==> src/rtl/dev_bus_pkg.sv <==
// ============================================================================
// dev_bus_pkg : shared arbiter state encoding and master index constants
// Revision    : 1.0
// ============================================================================
`default_nettype none

package dev_bus_pkg;

  localparam logic [1:0] c_st_idle = 2'd0;
  localparam logic [1:0] c_st_own0 = 2'd1;
  localparam logic [1:0] c_st_own1 = 2'd2;

  typedef enum logic [1:0] {
    ST_IDLE = c_st_idle,
    ST_OWN0 = c_st_own0,
    ST_OWN1 = c_st_own1
  } arb_state_e;

  localparam logic c_m0 = 1'b0;
  localparam logic c_m1 = 1'b1;

endpackage

`default_nettype wire

==> src/rtl/dev_arb_pick.sv <==
// ============================================================================
// dev_arb_pick : combinational next-owner decision for dev_bus_arbiter
// Revision     : 1.0
// ============================================================================
`default_nettype none

module dev_arb_pick
  import dev_bus_pkg::*;
(
  input  logic       i_req0,
  input  logic       i_req1,
  input  arb_state_e i_cur,
  input  logic       i_hold_expired,
  input  logic       i_prio,
  output arb_state_e o_next
);

  logic w_tie_pick;

  always_comb begin
    // An owner that has used up its hold budget yields to the waiting master.
    w_tie_pick = i_prio;
    if (i_hold_expired && (i_cur == ST_OWN0)) begin
      w_tie_pick = c_m1;
    end else if (i_hold_expired && (i_cur == ST_OWN1)) begin
      w_tie_pick = c_m0;
    end

    o_next = ST_IDLE;
    if (i_req0 && i_req1) begin
      o_next = (w_tie_pick == c_m1) ? ST_OWN1 : ST_OWN0;
    end else if (i_req0) begin
      o_next = ST_OWN0;
    end else if (i_req1) begin
      o_next = ST_OWN1;
    end
  end

endmodule

`default_nettype wire

==> src/rtl/dev_bus_arbiter.sv <==
// ============================================================================
// dev_bus_arbiter : two-master arbiter in front of the devctrl bus.
// Define DEV_ARB_ROUND_ROBIN_EN for round-robin ties; default is m0 priority.
// Revision        : 1.0
// ============================================================================
`default_nettype none

module dev_bus_arbiter
  import dev_bus_pkg::*;
#(
  parameter int MAX_HOLD = 16
) (
  input  logic        clk,
  input  logic        rst,

  input  logic        m0Enable_i,
  input  logic        m0Write_i,
  input  logic [31:0] m0Addr_i,
  input  logic [31:0] m0DataSave_i,
  input  logic [3:0]  m0ByteSelect_i,
  output logic [31:0] m0DataLoad_o,
  output logic        m0Busy_o,

  input  logic        m1Enable_i,
  input  logic        m1Write_i,
  input  logic [31:0] m1Addr_i,
  input  logic [31:0] m1DataSave_i,
  input  logic [3:0]  m1ByteSelect_i,
  output logic [31:0] m1DataLoad_o,
  output logic        m1Busy_o,

  output logic        devEnable_o,
  output logic        devWrite_o,
  output logic [31:0] devPhysicalAddr_o,
  output logic [31:0] devDataSave_o,
  output logic [3:0]  devByteSelect_o,
  input  logic [31:0] devDataLoad_i,
  input  logic        devBusy_i
);

  localparam logic [7:0] c_max_hold = 8'(MAX_HOLD);

  arb_state_e state_q, state_d, w_pick_state;
  logic [7:0] hold_q, hold_d, w_hold_cnt;
  logic       w_own0, w_own1;
  logic       w_completion, w_owner_dropped, w_rearb;
  logic       w_other_en, w_hold_expired, w_prio;

`ifdef DEV_ARB_ROUND_ROBIN_EN
  logic rr_q, rr_d;
`endif

  assign w_own0 = (state_q == ST_OWN0);
  assign w_own1 = (state_q == ST_OWN1);

  always_comb begin
    devEnable_o       = 1'b0;
    devWrite_o        = 1'b0;
    devPhysicalAddr_o = '0;
    devDataSave_o     = '0;
    devByteSelect_o   = '0;
    case (state_q)
      ST_OWN0: begin
        devEnable_o       = m0Enable_i;
        devWrite_o        = m0Write_i;
        devPhysicalAddr_o = m0Addr_i;
        devDataSave_o     = m0DataSave_i;
        devByteSelect_o   = m0ByteSelect_i;
      end
      ST_OWN1: begin
        devEnable_o       = m1Enable_i;
        devWrite_o        = m1Write_i;
        devPhysicalAddr_o = m1Addr_i;
        devDataSave_o     = m1DataSave_i;
        devByteSelect_o   = m1ByteSelect_i;
      end
      default: ;
    endcase
  end

  assign m0Busy_o     = m0Enable_i & ~(w_own0 & ~devBusy_i);
  assign m1Busy_o     = m1Enable_i & ~(w_own1 & ~devBusy_i);
  assign m0DataLoad_o = w_own0 ? devDataLoad_i : '0;
  assign m1DataLoad_o = w_own1 ? devDataLoad_i : '0;

  always_comb begin
    // devBusy_i reaches the next state only through this completion term.
    w_completion    = ((w_own0 & m0Enable_i) | (w_own1 & m1Enable_i)) & ~devBusy_i;
    w_owner_dropped = (w_own0 & ~m0Enable_i) | (w_own1 & ~m1Enable_i);
    w_rearb         = w_completion | w_owner_dropped | (state_q == ST_IDLE);
    w_other_en      = w_own0 ? m1Enable_i : (w_own1 ? m0Enable_i : 1'b0);

    // Count including this cycle's completion so the limit bites on the Nth one.
    w_hold_cnt = hold_q;
    if (!w_other_en) begin
      w_hold_cnt = '0;
    end else if (w_completion && (hold_q != 8'hFF)) begin
      w_hold_cnt = hold_q + 8'd1;
    end
    w_hold_expired = w_other_en && (w_hold_cnt >= c_max_hold);
  end

`ifdef DEV_ARB_ROUND_ROBIN_EN
  assign w_prio = rr_q;
`else
  assign w_prio = c_m0;
`endif

  dev_arb_pick u_pick (
    .i_req0         (m0Enable_i),
    .i_req1         (m1Enable_i),
    .i_cur          (state_q),
    .i_hold_expired (w_hold_expired),
    .i_prio         (w_prio),
    .o_next         (w_pick_state)
  );

  always_comb begin
    state_d = w_rearb ? w_pick_state : state_q;
    hold_d  = (state_d != state_q) ? 8'd0 : w_hold_cnt;
`ifdef DEV_ARB_ROUND_ROBIN_EN
    rr_d = rr_q;
    if (w_rearb && (state_d == ST_OWN0)) begin
      rr_d = c_m1;
    end else if (w_rearb && (state_d == ST_OWN1)) begin
      rr_d = c_m0;
    end
`endif
  end

  always_ff @(posedge clk or negedge rst) begin
    if (!rst) begin
      state_q <= ST_IDLE;
      hold_q  <= '0;
`ifdef DEV_ARB_ROUND_ROBIN_EN
      rr_q    <= c_m0;
`endif
    end else begin
      state_q <= state_d;
      hold_q  <= hold_d;
`ifdef DEV_ARB_ROUND_ROBIN_EN
      rr_q    <= rr_d;
`endif
    end
  end

endmodule

`default_nettype wire

==> config.mk <==
export PLATFORM = ihp-sg13g2
export DESIGN_NAME = dev_bus_arbiter
export DESIGN_NICKNAME = d
export VERILOG_FILES = /design/src/rtl/dev_bus_pkg.sv /design/src/rtl/dev_arb_pick.sv /design/src/rtl/dev_bus_arbiter.sv
export SDC_FILE = /design/constraint.sdc
export NUM_CORES = 1
export LEC_CHECK = 0
export ABC_AREA = 1
export BUFFER_PORTS_ARGS = -buffer_cell sg13g2_buf_2
export CAP_MARGIN = 15
export CORE_MARGIN = 20
export CORE_UTILIZATION = 30
export DETAILED_ROUTE_END_ITERATION = 10
export PLACE_DENSITY = 0.86
export SYNTH_ARGS = -nofsm -noshare
export SYNTH_HDL_FRONTEND = slang
export SYNTH_SLANG_ARGS = --single-unit
==> constraint.sdc <==
create_clock -name clk -period 1.7 [get_ports clk]
set_input_delay 0.255 -clock clk [delete_from_list [all_inputs] [get_ports clk]]
set_output_delay 0.255 -clock clk [all_outputs]
set_load 0.05 [all_outputs]
==> metrics.log, run 1 <==
INFO  metric result_of_the_run = finished, final reports clean
INFO  metric clk_transition_reported_paths = approximately 40 ps
INFO  metric grt.total_usage = 10.5%
INFO  metric synthesis.area = 0.00356 mm²
INFO  metric top_level_ports = a little over 300
INFO  metric placement.io_buffers = 310
INFO  metric max-slew-margin-rel = ~90%
INFO  metric power-per-cell-area = between 90 and 100 mW/mm²
INFO  metric hold_violations = 0
INFO  metric yosys_warnings = 1
INFO  metric clk-insertion-delay-late = approximately 160 ps
INFO  metric floorplan.core_area = ~0.011 mm²
INFO  metric fin_total_pwr = between 0.5 and 0.6 mW
INFO  metric cts-buffers-inserted = 3
INFO  metric max-vdd-ir-drop = between 7000 and 8000 µV
INFO  metric share_of_the_yosys_chip_area_belonging_to_registers = around 14%
INFO  metric clock_sinks = 10
INFO  metric layout.cells.most_common_list = 312 x sg13g2_buf_2, 114 x sg13g2_inv_1, 81 x sg13g2_nand2_1
INFO  metric final_common_cell = sg13g2_buf_2
INFO  metric timing.final.max_slew_violations = 0
INFO  metric row_count = 28
INFO  metric clock_tree_from_tritoncts = done
INFO  metric clk_path_buf_depth = 2
INFO  metric worst-slew-pin-transition = a little under 200 ps
INFO  metric holdCritPathClass = input pin to async pin
INFO  metric routability_driven_placement_congestion_ratio = roughly 0.64
INFO  metric cts_max_level = 1
INFO  metric setup.worst_path.class = flop to output port
INFO  metric worst_clock_skew = roughly 1.5 ps
INFO  metric n_tap_cell = 0
INFO  metric antenna_cells_inserted = 0
INFO  metric syn2layout_area_growth = 84.6%
INFO  metric die_area = 0.0222 mm²
INFO  metric chipWidth = around 150 µm
INFO  metric finalCriticalPeriod = about 1600 ps
INFO  metric rsz0062_at_grt = yes
INFO  metric power.static_leakage = between 300 and 400 nW
INFO  metric max-cap-violations = 0
INFO  metric drive_above_1_share = between 40% and 50%
INFO  metric number_of_antenna_violations_at_the_first_check_in_global_routing = 0
INFO  metric metal4_wirelength = about 520 µm
INFO  metric critical_path.startpoint = state_q[1]$_DFF_PN0_
INFO  metric clockRootBuffer = sg13g2_buf_4
INFO  metric drtPass1Iterations = 4
INFO  metric synth.distinct_cells = 24
INFO  metric maximum_number_of_pins_on_one_net_before_global_route_repair = 9
INFO  metric routed_wl_metal3 = approximately 8700 µm
INFO  metric fin_worst_hold_slack = around 280 ps
INFO  metric finalWirelength = approximately 19000 µm
INFO  metric fill_cells = ~680
INFO  metric route.detailed.drc = 0
INFO  metric postCtsHoldBufs = 0
INFO  metric pins_over_their_fanout_limit = 0
INFO  metric top_layer = Metal4
INFO  metric cp.required = approximately 1400 ps
INFO  metric synth.ff_latch_count = 10
INFO  metric postSynthCellCount = 423
INFO  metric worstReg2RegStart = state_q[0]$_DFF_PN0_
INFO  metric setup.worst_path.end_class = output port
INFO  metric grt_overflow = 0
INFO  metric yosysTopAreaCell = sg13g2_o21ai_1
INFO  metric yosysTopAreaCellShare = a little under a fifth
INFO  metric postSynthNetCount = about 600
INFO  metric finalNetCount = 929
INFO  metric die_h = between 100 and 150 µm
INFO  metric timing.final.setup_violations = 0
INFO  metric synth_area_leaders = sg13g2_o21ai_1 19%, sg13g2_inv_1 17%, sg13g2_nand2_1 17%, sg13g2_nor2_1 14%, sg13g2_dfrbpq_1 14%
INFO  metric avgRoutedWirePerCell = 24.6 µm
INFO  metric metal2Wirelength = 9280 µm
INFO  metric total_number_of_vias = between 3000 and 4000
INFO  metric via_per_inst = 4.77
INFO  metric vias_in_the_first_global_route = roughly 3300
INFO  metric detailedRoute.firstIterationViolations = between 200 and 250
INFO  metric critPathMaxFanout = 7
INFO  metric max_clock_freq = around 0.63 GHz
INFO  metric timing.final.crit_share = between 90% and 100%
INFO  metric grt_pass1_wl = ~26000 µm
INFO  metric start_kind = flop
INFO  metric number_of_antenna_violating_nets_in_the_routed_design = 0
INFO  metric detailedPlacementHpwl = ~17000 µm
INFO  metric syn_avg_cell_area = ~8.4 µm²
INFO  metric cp.arrival = roughly 1300 ps
INFO  metric initial_core_util = 31.0%
-- cell usage after synthesis --
cell type          n
sg13g2_nor2b_2     1
sg13g2_a21o_1      1
sg13g2_a21oi_2     1
sg13g2_nor2_1     70
sg13g2_dfrbpq_1   10
sg13g2_nor3_1      8
sg13g2_inv_1     114
sg13g2_o21ai_1    74
sg13g2_nand2b_1    5
sg13g2_a21oi_1     6
sg13g2_buf_4       1
sg13g2_nor3_2      1
sg13g2_inv_2       1
sg13g2_nor2_2      3
sg13g2_nand4_1     2
sg13g2_buf_1      21
sg13g2_nor2b_1     3
sg13g2_and2_1      1
sg13g2_nand2_2     6
sg13g2_buf_2       1
sg13g2_nand3_1     8
sg13g2_inv_4       2
sg13g2_nand2_1    82
sg13g2_nand3b_1    1
-- worst paths after layout --
kind	end	slack, ps	cells after the start
setup reg to reg	hold_q[2]$_DFF_PN0_	130	15
max in group asynchronous	hold_q[6]$_DFF_PN0_	1160	2
hold / removal	hold_q[0]$_DFF_PN0_	280	1
hold reg to reg	hold_q[1]$_DFF_PN0_	360	2
setup / recovery	devDataSave_o[17]	100	8
min in group clk	hold_q[1]$_DFF_PN0_	360	2
-- registers in the layout (all words and copies together), names as in the netlist --
name     flops
hold_q       8
state_q      2
-- metal layers --
layer	track usage, %	vias to the layer above
Metal5	0	-
Metal4	0	0
Metal3	17.0	94
Metal2	26.2	1577
Metal1	-	1913
-- critical path, stage by stage, from the launching register on --
cell             delay, ps
sg13g2_dfrbpq_2        210
sg13g2_inv_4            40
sg13g2_nor2_1          130
sg13g2_buf_2           150
sg13g2_buf_1           150
sg13g2_buf_1           170
sg13g2_nand2_1          80
sg13g2_o21ai_1          70
sg13g2_buf_4           170
-- metrics by stage --
step / setup TNS (ps) / util [%] / setup slack, ps / instance area [µm²] / cells
3_5_place_dp: 0 / 56.3 / 85.4 / 6470 / 746
6_report: 0 / 57.2 / 104 / 6570 / 752
2_1_floorplan: 0 / - / 303 / 3560 / 423
3_3_place_gp: 0 / 56.3 / 231 / 6470 / 746
5_1_grt: -28.2 / 57.2 / -11.9 / 6570 / 752
4_1_cts: 0 / 56.7 / 45.5 / 6510 / 749
-- logic make-up (layout without fill, tap and decap cells) --
kind of cell / after synthesis / in the layout / synth area share (%)
flops: 10 / 10 / 13.8
buf+inv: 140 / 469 / 23.2
compound gates: 82 / 82 / 21.2
simple gates: 191 / 191 / 41.9
-- power breakdown --
group / total (mW) / internal [mW] / switching (mW)
combinational: 0.180 / 0.111 / 0.0688
clock: 0.108 / 0.0645 / 0.0431
sequential: 0.311 / 0.311 / 0
total: 0.599 / 0.487 / 0.112
-- timing repair --
item                       4_1_cts  5_1_grt
setup endpoints to repair        0       41
resized for setup                0       10
setup buffers                    0        3
-- cell type report --
| class | count | area, µm² | share of cell area [%] |
|---|---|---|---|
| Clock buffer | 3 | 43.5 | 0.663 |
| Inverter | 117 | 650 | 9.88 |
| Timing Repair Buffer | 349 | 3120 | 47.5 |
| Multi-Input combinational cell | 273 | 2260 | 34.5 |
| Sequential cell | 10 | 494 | 7.51 |
Power figures use the tool's default switching activity.
==> run 2: changes to the inputs <==
--- a/config.mk
+++ b/config.mk
@@ -9,9 +9,9 @@
 export BUFFER_PORTS_ARGS = -buffer_cell sg13g2_buf_2
 export CAP_MARGIN = 15
 export CORE_MARGIN = 20
-export CORE_UTILIZATION = 30
+export CORE_UTILIZATION = 35
 export DETAILED_ROUTE_END_ITERATION = 10
-export PLACE_DENSITY = 0.86
+export PLACE_DENSITY = 0.95
 export SYNTH_ARGS = -nofsm -noshare
 export SYNTH_HDL_FRONTEND = slang
 export SYNTH_SLANG_ARGS = --single-unit
==> run 2 against run 1 <==
Net effect: register-to-register slack improved by 40 ps; critical path depth rose by 1; critical path type unchanged; largest cell class unchanged; clock-buffer cell count did not move; sequential power barely moved; die area fell by 11%; routed wire length rose by 12%.
==> metrics.log, run 2 (synthesized netlist as in run 1, its figures left out) <==
INFO  metric result_of_the_run = finished, final reports clean
INFO  metric power.static_leakage = ~240 nW
INFO  metric metal2Wirelength = 10800 µm
INFO  metric clk_transition_reported_paths = around 40 ps
INFO  metric worst-slew-pin-transition = 224 ps
INFO  metric power-per-cell-area = 92.3 mW/mm²
INFO  metric n_tap_cell = 0
INFO  metric finalNetCount = between 900 and 1000
INFO  metric worstReg2RegStart = hold_q[2]$_DFF_PN0_
INFO  metric finalWirelength = between 20000 and 25000 µm
INFO  metric route.detailed.drc = 0
INFO  metric setup.worst_path.end_class = output port
INFO  metric fin_total_pwr = 0.603 mW
INFO  metric setup.reg_to_reg.worst_slack = between 150 and 200 ps
INFO  metric timing.final.crit_share = 95.5%
INFO  metric top_layer = Metal5
INFO  metric r2r_cells = 14
INFO  metric floorplan.core_area = ~0.0095 mm²
INFO  metric cts-buffers-inserted = 3
INFO  metric cp.required = 1440 ps
INFO  metric cts_post_setup_buffers_inserted = 0
INFO  metric pins_over_their_fanout_limit = 0
INFO  metric crit_buf_inv = 7
INFO  metric timing.critical_path.depth = 9
INFO  metric max-cap-violations = 0
INFO  metric total_number_of_vias = between 3000 and 4000
INFO  metric max_flop_register = hold_q
INFO  metric max-slew-margin-rel = approximately nine tenths
INFO  metric clock_sinks = 10
INFO  metric clk_path_buf_depth = 2
INFO  metric grt_overflow = 0
INFO  metric syn2layout_area_growth = 83.5%
INFO  metric detailedRoute.firstIterationViolations = between 200 and 300
INFO  metric initial_core_util = ~38%
INFO  metric finalCriticalPeriod = 1620 ps
INFO  metric final_common_cell = sg13g2_buf_2
INFO  metric cts_max_level = 1
INFO  metric die_area = between 0.015 and 0.02 mm²
INFO  metric clockRootBuffer = sg13g2_buf_4
INFO  metric maximum_number_of_pins_on_one_net_before_global_route_repair = 9
INFO  metric reg.largest.list = hold_q: 8 flops, state_q: 2 flops
INFO  metric avgRoutedWirePerCell = between 20 and 30 µm
INFO  metric fin_worst_hold_slack = 268 ps
INFO  metric setup.worst_path.class = flop to output port
INFO  metric worst_clock_skew = a little over 5 ps
INFO  metric top_level_ports = about 310
INFO  metric cp_cell_sequence = inv_4, nor2_2, inv_2, buf_2, buf_1, buf_1, buf_2, o21ai_1, buf_4
INFO  metric drive_above_1_share = between 40% and 50%
INFO  metric cp.arrival = ~1400 ps
INFO  metric placement.io_buffers = just over 300
INFO  metric holdCritPathClass = input pin to async pin
INFO  metric clock_tree_from_tritoncts = done
INFO  metric drtPass1Iterations = 5
INFO  metric critical_path.slowest_cell = sg13g2_dfrbpq_2
INFO  metric detailedPlacementHpwl = between 15000 and 20000 µm
INFO  metric layout.cells.most_common_list = 314 x sg13g2_buf_2, 114 x sg13g2_inv_1, 82 x sg13g2_nand2_1
INFO  metric grt_pass1_wl = 27800 µm
INFO  metric grt.total_usage = between 10% and 20%
INFO  metric termination_of_the_worst_setup_path = devDataSave_o[23]
INFO  metric vias_in_the_first_global_route = ~3400
INFO  metric routed_wl_metal3 = 8730 µm
INFO  metric max_ffs_per_register = 8
INFO  metric rr_endpoint = hold_q[6]$_DFF_PN0_
INFO  metric timing.final.setup_violations = 0
INFO  metric max_clock_freq = between 0.6 and 0.7 GHz
INFO  metric number_of_antenna_violating_nets_in_the_routed_design = 0
INFO  metric antenna_cells_inserted = 0
INFO  metric number_of_antenna_violations_at_the_first_check_in_global_routing = 0
INFO  metric chipWidth = roughly 140 µm
INFO  metric max-vdd-ir-drop = approximately 3600 µV
INFO  metric final_cell_area = around 0.0065 mm²
INFO  metric cpPeakStageDelay = roughly 220 ps
INFO  metric critPathMaxFanout = 8
INFO  metric critical_path.startpoint = state_q[0]$_DFF_PN0_
INFO  metric via_per_inst = between 5 and 6
INFO  metric clk-insertion-delay-late = between 150 and 200 ps
INFO  metric post-place-cells = approximately 740
INFO  metric start_kind = flop
INFO  metric timing.final.max_slew_violations = 0
INFO  metric crit_family = buffers and inverters
INFO  metric die_h = ~140 µm
INFO  metric routability_driven_placement_congestion_ratio = 0.700
INFO  metric metal4_wirelength = between 1000 and 1500 µm
INFO  metric row_count = 25
INFO  metric dpl-instance-area = roughly 0.0064 mm²
INFO  metric hold_violations = 0
INFO  metric final_cell_count_no_fill = approximately 750
[run 2: cell count changes in the layout (fill, tap and decap cells not counted), sizes merged]
cell  change
buf       -5
[run 2: report_power, final]
part | switching [mW] | total [mW] | internal, mW
registers | 0 | 0.311 | 0.311
logic | 0.0696 | 0.181 | 0.111
clock network | 0.0464 | 0.111 | 0.0646
total | 0.116 | 0.603 | 0.487
[run 2: layout make-up]
class	instances	area, µm²
Sequential cell	10	492
Multi-Input combinational cell	273	2250
Fill cell	512	2950
Clock buffer	3	43.5
Inverter	117	650
Timing Repair Buffer	344	3100
[run 2: worst min-delay path by stage]
stage,end,start
2_1_floorplan,hold_q[1]$_DFF_PN0_,hold_q[1]$_DFF_PN0_
3_3_place_gp,hold_q[1]$_DFF_PN0_,hold_q[1]$_DFF_PN0_
3_5_place_dp,hold_q[1]$_DFF_PN0_,hold_q[1]$_DFF_PN0_
4_1_cts,hold_q[2]$_DFF_PN0_,rst
5_1_grt,hold_q[2]$_DFF_PN0_,rst
6_report,hold_q[2]$_DFF_PN0_,rst
[run 2: layer usage]
layer	vias to the layer above	track usage (%)
Metal5	-	0
Metal4	10	1.12
Metal3	216	18.8
Metal2	1837	35.1
Metal1	1900	-
[run 2: metrics by stage]
| step | utilization [%] | TNS [ps] | setup WS (ps) |
|---|---|---|---|
| 2_1_floorplan | - | 0 | 303 |
| 3_5_place_dp | 68.0 | 0 | 114 |
| 5_1_grt | 68.9 | -39.8 | -13.0 |
| 4_1_cts | 68.5 | 0 | 36.2 |
| 6_report | 68.9 | 0 | 77.2 |
| 3_3_place_gp | 68.0 | 0 | 246 |
[run 2: timing repair]
action,4_1_cts,5_1_grt
endpoints found under the setup margin,1,51
hold buffers,0,0
gates resized for setup,2,13
